==> config.mk <==
export PLATFORM = asap7
export DESIGN_NAME = apb_req_master_flat
export DESIGN_NICKNAME = d
export VERILOG_FILES = /design/src/rtl/apb_req_master_if.sv /design/src/rtl/apb_req_master.sv /design/src/flat_wrapper.sv
export SDC_FILE = /design/constraint.sdc
export NUM_CORES = 1
export LEC_CHECK = 0
export ABC_AREA = 1
export BUFFER_PORTS_ARGS = -buffer_cell BUFx2_ASAP7_75t_R
export CORE_UTILIZATION = 29
export CORNER = WC
export CTS_CLUSTER_DIAMETER = 8
export DETAILED_ROUTE_END_ITERATION = 12
export PLACE_DENSITY = 0.6
export SLEW_MARGIN = 20
export SYNTH_ARGS = -nofsm -noshare
export SYNTH_HDL_FRONTEND = slang
export SYNTH_SLANG_ARGS = --single-unit
export TNS_END_PERCENT = 20
==> constraint.sdc <==
# times in ps, capacitances in fF
create_clock -name clk -period 720 [get_ports clk]
set_clock_uncertainty 20 [all_clocks]
set_input_delay 144 -clock clk [delete_from_list [all_inputs] [get_ports clk]]
set_output_delay 144 -clock clk [all_outputs]
set_load 1 [all_outputs]
==> src/rtl/apb_req_master_if.sv <==
// apb_req_master_if: request/response channel plus APB3 master signals.
// master modport is the initiator's view; slave modport is the node/testbench view.
interface apb_req_master_if #(
    parameter int APB_ADDR_WIDTH = 32,
    parameter int APB_DATA_WIDTH = 32
);
    logic                      req_valid;
    logic                      req_ready;
    logic                      req_write;
    logic [APB_ADDR_WIDTH-1:0] req_addr;
    logic [APB_DATA_WIDTH-1:0] req_wdata;
    logic                      rsp_valid;
    logic                      rsp_ready;
    logic [APB_DATA_WIDTH-1:0] rsp_rdata;
    logic                      rsp_err;
    logic                      rsp_timeout;
    logic                      psel;
    logic                      penable;
    logic                      pwrite;
    logic [APB_ADDR_WIDTH-1:0] paddr;
    logic [APB_DATA_WIDTH-1:0] pwdata;
    logic [APB_DATA_WIDTH-1:0] prdata;
    logic                      pready;
    logic                      pslverr;
    modport master (
        input  req_valid, req_write, req_addr, req_wdata, rsp_ready, prdata, pready, pslverr,
        output req_ready, rsp_valid, rsp_rdata, rsp_err, rsp_timeout, psel, penable, pwrite, paddr, pwdata
    );
    modport slave (
        output req_valid, req_write, req_addr, req_wdata, rsp_ready, prdata, pready, pslverr,
        input  req_ready, rsp_valid, rsp_rdata, rsp_err, rsp_timeout, psel, penable, pwrite, paddr, pwdata
    );
endinterface

==> src/rtl/apb_req_master.sv <==
// apb_req_master: valid/ready request to APB3 master bridge, one transfer in flight,
// with misalignment rejection and an access-phase watchdog.
module apb_req_master #(
    parameter int APB_ADDR_WIDTH = 32,
    parameter int APB_DATA_WIDTH = 32,
    parameter int TIMEOUT_CYCLES = 256
) (
    input logic clk,
    input logic rst,
    apb_req_master_if.master bus
);
    localparam int LSB = APB_DATA_WIDTH > 8 ? $clog2(APB_DATA_WIDTH / 8) : 1;
    localparam int TW = TIMEOUT_CYCLES > 0 ? $clog2(TIMEOUT_CYCLES + 1) : 1;
    localparam logic [TW-1:0] WD_LAST = TW'(TIMEOUT_CYCLES > 0 ? TIMEOUT_CYCLES - 1 : 0);

    typedef enum logic [1:0] {IDLE, SETUP, ACCESS, RESP} state_t;

    state_t        state, state_nxt;
    logic [TW-1:0] wd;
    logic          misaligned, timeout, done, accept;

    assign misaligned = APB_DATA_WIDTH > 8 && |bus.req_addr[LSB-1:0];
    assign timeout    = TIMEOUT_CYCLES != 0 && !bus.pready && wd == WD_LAST;
    assign done       = state == ACCESS && (bus.pready || timeout);
    assign accept     = state == IDLE && bus.req_valid;
    assign bus.req_ready = state == IDLE && !rst;

    always_comb begin
        state_nxt = state;
        case (state)
            IDLE:    state_nxt = bus.req_valid ? (misaligned ? RESP : SETUP) : IDLE;
            SETUP:   state_nxt = ACCESS;
            ACCESS:  state_nxt = done ? RESP : ACCESS;
            RESP:    state_nxt = bus.rsp_ready ? IDLE : RESP;
            default: state_nxt = IDLE;
        endcase
    end

    always_ff @(posedge clk or posedge rst) begin
        if (rst) state <= IDLE;
        else     state <= state_nxt;
    end

    // The APB address/data/write registers double as the request latch.
    always_ff @(posedge clk or posedge rst) begin
        if (rst) begin
            bus.psel        <= 1'b0;
            bus.penable     <= 1'b0;
            bus.pwrite      <= 1'b0;
            bus.paddr       <= '0;
            bus.pwdata      <= '0;
            bus.rsp_valid   <= 1'b0;
            bus.rsp_rdata   <= '0;
            bus.rsp_err     <= 1'b0;
            bus.rsp_timeout <= 1'b0;
            wd              <= '0;
        end else begin
            bus.psel    <= state_nxt == SETUP || state_nxt == ACCESS;
            bus.penable <= state_nxt == ACCESS;
            if (accept && !misaligned) begin
                bus.pwrite <= bus.req_write;
                bus.paddr  <= bus.req_addr;
                bus.pwdata <= bus.req_wdata;
            end else if (done) begin
                bus.pwrite <= 1'b0;
                bus.paddr  <= '0;
                bus.pwdata <= '0;
            end
            if (accept && misaligned) begin
                bus.rsp_valid <= 1'b1;
                bus.rsp_err   <= 1'b1;
            end else if (done) begin
                bus.rsp_valid   <= 1'b1;
                bus.rsp_rdata   <= bus.pready && !bus.pwrite && !bus.pslverr ? bus.prdata : '0;
                bus.rsp_err     <= !bus.pready || bus.pslverr;
                bus.rsp_timeout <= !bus.pready;
            end else if (state == RESP && bus.rsp_ready) begin
                bus.rsp_valid   <= 1'b0;
                bus.rsp_rdata   <= '0;
                bus.rsp_err     <= 1'b0;
                bus.rsp_timeout <= 1'b0;
            end
            wd <= state == SETUP ? '0 : (state == ACCESS && !bus.pready ? wd + 1'b1 : wd);
        end
    end
endmodule

==> src/flat_wrapper.sv <==
// flat-port wrapper written by rule: the top's interface ports become plain ports
module apb_req_master_flat 
#(
    parameter int APB_ADDR_WIDTH = 32,
    parameter int APB_DATA_WIDTH = 32,
    parameter int TIMEOUT_CYCLES = 256
)
  (clk, rst, bus_req_valid, bus_req_write, bus_req_addr, bus_req_wdata, bus_rsp_ready, bus_prdata, bus_pready, bus_pslverr, bus_req_ready, bus_rsp_valid, bus_rsp_rdata, bus_rsp_err, bus_rsp_timeout, bus_psel, bus_penable, bus_pwrite, bus_paddr, bus_pwdata);
  apb_req_master_if #(.APB_ADDR_WIDTH(APB_ADDR_WIDTH), .APB_DATA_WIDTH(APB_DATA_WIDTH)) bus_i ();
  input logic clk;
  input logic rst;
  input wire logic [$bits(bus_i.req_valid)-1:0] bus_req_valid;
  input wire logic [$bits(bus_i.req_write)-1:0] bus_req_write;
  input wire logic [$bits(bus_i.req_addr)-1:0] bus_req_addr;
  input wire logic [$bits(bus_i.req_wdata)-1:0] bus_req_wdata;
  input wire logic [$bits(bus_i.rsp_ready)-1:0] bus_rsp_ready;
  input wire logic [$bits(bus_i.prdata)-1:0] bus_prdata;
  input wire logic [$bits(bus_i.pready)-1:0] bus_pready;
  input wire logic [$bits(bus_i.pslverr)-1:0] bus_pslverr;
  output wire logic [$bits(bus_i.req_ready)-1:0] bus_req_ready;
  output wire logic [$bits(bus_i.rsp_valid)-1:0] bus_rsp_valid;
  output wire logic [$bits(bus_i.rsp_rdata)-1:0] bus_rsp_rdata;
  output wire logic [$bits(bus_i.rsp_err)-1:0] bus_rsp_err;
  output wire logic [$bits(bus_i.rsp_timeout)-1:0] bus_rsp_timeout;
  output wire logic [$bits(bus_i.psel)-1:0] bus_psel;
  output wire logic [$bits(bus_i.penable)-1:0] bus_penable;
  output wire logic [$bits(bus_i.pwrite)-1:0] bus_pwrite;
  output wire logic [$bits(bus_i.paddr)-1:0] bus_paddr;
  output wire logic [$bits(bus_i.pwdata)-1:0] bus_pwdata;
  assign bus_i.req_valid = bus_req_valid;
  assign bus_i.req_write = bus_req_write;
  assign bus_i.req_addr = bus_req_addr;
  assign bus_i.req_wdata = bus_req_wdata;
  assign bus_i.rsp_ready = bus_rsp_ready;
  assign bus_i.prdata = bus_prdata;
  assign bus_i.pready = bus_pready;
  assign bus_i.pslverr = bus_pslverr;
  assign bus_req_ready = bus_i.req_ready;
  assign bus_rsp_valid = bus_i.rsp_valid;
  assign bus_rsp_rdata = bus_i.rsp_rdata;
  assign bus_rsp_err = bus_i.rsp_err;
  assign bus_rsp_timeout = bus_i.rsp_timeout;
  assign bus_psel = bus_i.psel;
  assign bus_penable = bus_i.penable;
  assign bus_pwrite = bus_i.pwrite;
  assign bus_paddr = bus_i.paddr;
  assign bus_pwdata = bus_i.pwdata;
  apb_req_master #(.APB_ADDR_WIDTH(APB_ADDR_WIDTH), .APB_DATA_WIDTH(APB_DATA_WIDTH), .TIMEOUT_CYCLES(TIMEOUT_CYCLES)) u_core (.clk(clk), .rst(rst), .bus(bus_i));
endmodule
[After elaboration in Yosys (flattened, before gate mapping)]
Cells that the tools add are included.
Word-level totals
  register bits: 113
  output and inout port bits: 103
  logic and storage cells: 65
  bits of input ports: 103
Operators by class
  bitwise logic cells: 1
  equal/unequal tests: 6
  reduce and logical (&&, ||, !) cells: 25
  mux-type cells: 21
  add/subtract/negate cells: 1
Operators with widths (count)
  32-bit 2-to-1 mux: 6
  9-bit 2-to-1 mux: 2
  1-bit logical AND: 10
  9-bit by 1-bit adder with 9-bit output, second input constant: 1
  9-bit by 8-bit == test with 1-bit output, second input constant: 1
  1-bit 2-to-1 mux: 9
  2-bit one-hot mux with 4 select lines: 1
  2-bit == test, second input constant: 3
  2-bit 2-to-1 mux: 3
  2-bit nonzero test: 3
  1-bit zero test: 5
  2-bit by 1-bit == test with 1-bit output, second input constant: 2
  1-bit logical OR: 3
  3-bit nonzero test: 1
  2-bit zero test: 1
  2-bit AND reduction: 1
  2-bit OR reduction: 1
  1-bit inverter: 1

[Longest topological paths before layout]
  depth after elaboration: 8
  mapped depth: 7
  gate-level depth less buffers: 7

[Least setup slack after synthesis]
Ideal clock, no wire load.
  kind: reg-to-reg
  from: reg u_core.wd[0]
  to: reg u_core.bus.pwrite (netlist name)
  arrival: 375.5 ps
  stages on the path, launching flop included: 8
  path slack: 285.7 ps
  path buffers: 1
  setup time: 38.8 ps
  data required time: 661.2 ps
  clock period less this slack: 434.3 ps
  cells stage by stage: DFFASRHQNx1 > NOR2x1 > NAND2x2 > NOR3x1 > OAI21x1 > NAND2x2 > BUFx6f > OAI21x1
On the way
  word-level cells in the longest chain between the ends: 5
Ends and longest elaborated chain
  from (decl): line apb_req_master.sv:19  | logic [TW-1:0] wd;
  from (signal assigned): line apb_req_master.sv:83  | wd <= state == SETUP ? '0 : (state == ACCESS && !bus.pready ? wd + 1'b1 : wd);
  9-bit by 8-bit == test with 1-bit output: line apb_req_master.sv:23  | assign timeout = TIMEOUT_CYCLES != 0 && !bus.pready && wd == WD_LAST;
  1-bit logical AND: line apb_req_master.sv:23
  1-bit logical OR: line apb_req_master.sv:24  | assign done = state == ACCESS && (bus.pready || timeout);
  1-bit logical AND: line apb_req_master.sv:24
  2-bit nonzero test (no source line)
Every way passes these cells.
A chain may end at the register's enable or synchronous reset.

[Final worst setup path]
  from: reg u_core.wd[0]
  to: reg u_core.bus.rsp_rdata[15] (netlist name)
On the way
  word-level cells in the longest chain between the ends: 6
  elaborated cells on any way between the ends: 7
  classes of those cells: eq/ne: 1; mux: 1; reduce/logical: 5
Ends and longest elaborated chain (line)
  9-bit by 8-bit == test with 1-bit output (*): apb_req_master.sv:23
  1-bit logical AND (*): apb_req_master.sv:23
  1-bit logical OR (*): apb_req_master.sv:24
  1-bit logical AND (*): apb_req_master.sv:24
  2-bit nonzero test (no source line)
  2-bit AND reduction (no source line)
Every way passes the cells marked *; elsewhere a longest branch is shown, timed or not.

==> impl_metrics.toml <==
[floorplan]
start_util_pct = 29.4
ioPinCount = 206
num_rows = 59
die_area_um2 = 329
core_area_um2 = 256
die_w_um = 18.1
die_y_um = 18.1

[drt]
ant_nets = 0
route.detailed.drc = 0
wl_m4_um = 143
firstDrtPassIters = 3
drt-total-wl_um = 1660
m2Wirelength_um = 591
routedWlPerCell_um = 1.76
drt-initial-drc-count = 84
dr_wl_m3_um = 780
viasPerCell = 5.62
via_count = 5313

[yosys]
syn-cell-area_um2 = 75.4
seq_area_frac_synth_pct = 55.8
synth-warning-count = 1
syn_area_per_cell_um2 = 0.148
synth_cell_types = 24
ys_ff_latch = 111
syn_inst = 508

[clocking]
cts-resized-gates = 0
hold_buffers = 0
cts_tree = "done"
cts_setup_buffers = 0
clockBufferDepth = 2
cts_root_buffer = "BUFx4"
htreeDepth = 3
cts.sinks = 111
clk_latency_ps = 99
clkTransAtPathRegs_ps = 50
cts_made_buffers = 9

[critical_path]
slowest_delay_ps = 113
crit_path_end_kind = "flop"
endpoint = "u_core.bus.rsp_rdata[15]"
cp-start-kind = "flop"
path_cells = "NOR2x1 > NAND2x2 > NOR3x1 > OAI21x1 > NAND2x2 > BUFx6f > BUFx10 > BUFx2 > OAI21x1"
path_max_fanout = 14
cp.arrival_ps = 599
cp_top_family = "simple AND/OR/NAND/NOR gates"
r2r-start = "u_core.wd[0]"
timing.critical_path.buf_inv = 3
required_ps = 767
critPathLaunch = "u_core.wd[0]"
reg2reg_depth = 9
cp.depth = 9
slowest_stage = "DFFASRHQNx1"
reg2reg_slack_ps = 168
timing.rr.end = "u_core.bus.rsp_rdata[15]"
worst-setup-path-type = "reg -> reg"

[power]
power.leakage_nw = 1100
finalPower_uw = 433
powerDensity_nw_per_um2 = 4320
vdd_drop_max_mv = 1.60

[cells_and_area]
drive_gt1_share_pct = 29.2
fin_nets = 926
syn_to_final_growth_pct = 32.9
antennaDiodeCount = 0
nFillCells = 1326

[global_routing]
grt_pass1_vias = 5116
grt_pass1_wl_um = 2620
grtUsageTotal_pct = 6.22
grt_max_degree = 61
gr-total-overflow = 0

[place]
io_buffers = 203
dp.final_hpwl_um = 1290
gp_congestion = 0.534

[run]
maxCapViolCount = 0

[sta]
finalSetupViolCount = 0
hold_viol_final = 0
holdWs_ps = 30.2
fmax_mhz = 1810
fin_tns_setup_ps = 0
fin_crit_sh_pct = 76.6
rsz0062_at_grt = "false"
slew_violations = 0
slew_headroom_pct = 37.0
worst_pin_slew_ps = 202
finalCriticalPeriod_ps = 552

[run_status]
status = "completed"

[worst_hold_path]
hp-class = "in -> async"
-- cell usage after synthesis --
cell         count  area (µm²)
NAND2x1        103        9.01
AOI211x1         1       0.175
OR3x1            2       0.175
NAND2x2          3       0.437
TIEHIx1          1      0.0437
INVx2            1      0.0583
OA21x2           2       0.204
XOR2x2           1       0.160
AOI21x1          4       0.467
DFFASRHQNx1    111        42.1
BUFx3            3       0.262
OAI21x1        100        11.7
BUFx2           14        1.02
TIELOx1          1      0.0437
INVx1          117        5.12
NOR3x1           1       0.160
NAND3x1          3       0.481
AND2x2           2       0.175
OR4x1            1       0.102
AND3x1           8       0.700
AND4x1           1       0.102
BUFx6f           6       0.875
AO21x1           9       0.787
NOR2x1          13        1.14
-- worst min-delay path by stage --
| stage | start | endpoint | slack (ps) | cells after the start |
|---|---|---|---|---|
| 3_5_place_dp | u_core.bus.pwdata[5] | u_core.bus.pwdata[5] | 62 | 1 |
| 5_1_grt | rst | u_core.state[1] | 22 | 2 |
| 6_report | rst | u_core.wd[8] | 30 | 2 |
| 2_1_floorplan | u_core.bus.rsp_rdata[29] | u_core.bus.rsp_rdata[29] | 59 | 1 |
| 4_1_cts | bus_req_addr[19] | u_core.bus.paddr[19] | 41 | 3 |
| 3_3_place_gp | u_core.bus.rsp_rdata[2] | u_core.bus.rsp_rdata[2] | 62 | 1 |
-- through the flow --
stage | cell area [µm²] | util [%] | worst slack (ps) | cells
2_1_floorplan | 80.3 | - | 32.6 | 619
3_3_place_gp | 97.4 | 38.0 | 187 | 926
3_5_place_dp | 97.7 | 38.1 | 173 | 928
4_1_cts | 99.7 | 38.9 | 166 | 944
5_1_grt | 100 | 39.1 | 150 | 946
6_report | 100 | 39.1 | 168 | 946
-- final cells by class --
cell class              count  area (µm²)  area share, %
well taps                 118        3.44           3.43
repair buffers            216        16.7           16.6
tie cells                 113        4.94           4.93
inverters                 118        5.23           5.22
multi-input cells         254        25.9           25.9
clock buffers              12        1.34           1.34
clock inverters             4       0.656          0.654
flip-flops and latches    111        42.1           42.0
-- kinds of logic after synthesis --
kind of cell	share of synthesized area (%)
AOI/OAI and AO/OA	17.6
xor gates and xnor gates	0.213
buffers and inverters	9.72
DFF	55.8
other	0.116
and+or+nand+nor	16.5
-- routing by layer --
layer	GRT usage [%]	vias up	part of all wire [%]
M3	12.0	296	47
M5	3.20	0	8.8
M2	13.3	2833	36
M7	0	-	0
M1	-	2036	-
M4	2.28	148	8.6
M6	0	0	0
-- placed cells by master (no fill, tap or decap) --
cell,netlist,routed
NAND2x1,103,103
NAND2x2,3,3
NOR3x1,1,1
AOI21x1,4,4
TIEHIx1,1,111
INVx1,117,116
INVx5,0,1
CKINVDCx5p33,0,1
BUFx2,14,207
AOI211x1,1,1
INVx3,0,1
BUFx10,0,1
AO21x1,9,9
NAND3x1,3,3
NOR2x1,13,13
OR4x1,1,1
OAI21x1,100,100
BUFx6f,6,4
INVx6,0,2
BUFx8,0,2
AND2x2,2,2
OR3x1,2,2
OA21x2,2,2
AND3x1,8,8
AND4x1,1,1
BUFx12f,0,1
INVx4,0,1
TIELOx1,1,2
DFFASRHQNx1,111,111
BUFx3,3,3
XOR2x2,1,1
BUFx4,0,9
BUFx16f,0,1
-- power breakdown --
group | total, mW | switching [mW] | internal (mW)
combinational | 0.168 | 0.0930 | 0.0740
sequential | 0.187 | 0.0283 | 0.158
clock | 0.0788 | 0.0492 | 0.0295
-- worst register-to-register path, stage delays in order (launching register included) --
cell and delay, ps:
DFFASRHQNx1 113, NOR2x1 45, NAND2x2 39, NOR3x1 33, OAI21x1 56, NAND2x2 49, BUFx6f 53, BUFx10 47
BUFx2 47, OAI21x1 21
-- sequential cells by signal, summed over array words and instances, names as in the netlist, 2 cells and up --
register	cells
u_core.bus.pwdata	32
u_core.bus.rsp_rdata	32
u_core.bus.paddr	30
u_core.wd	9
u_core.state	2
(Power assumes the default switching activity.)
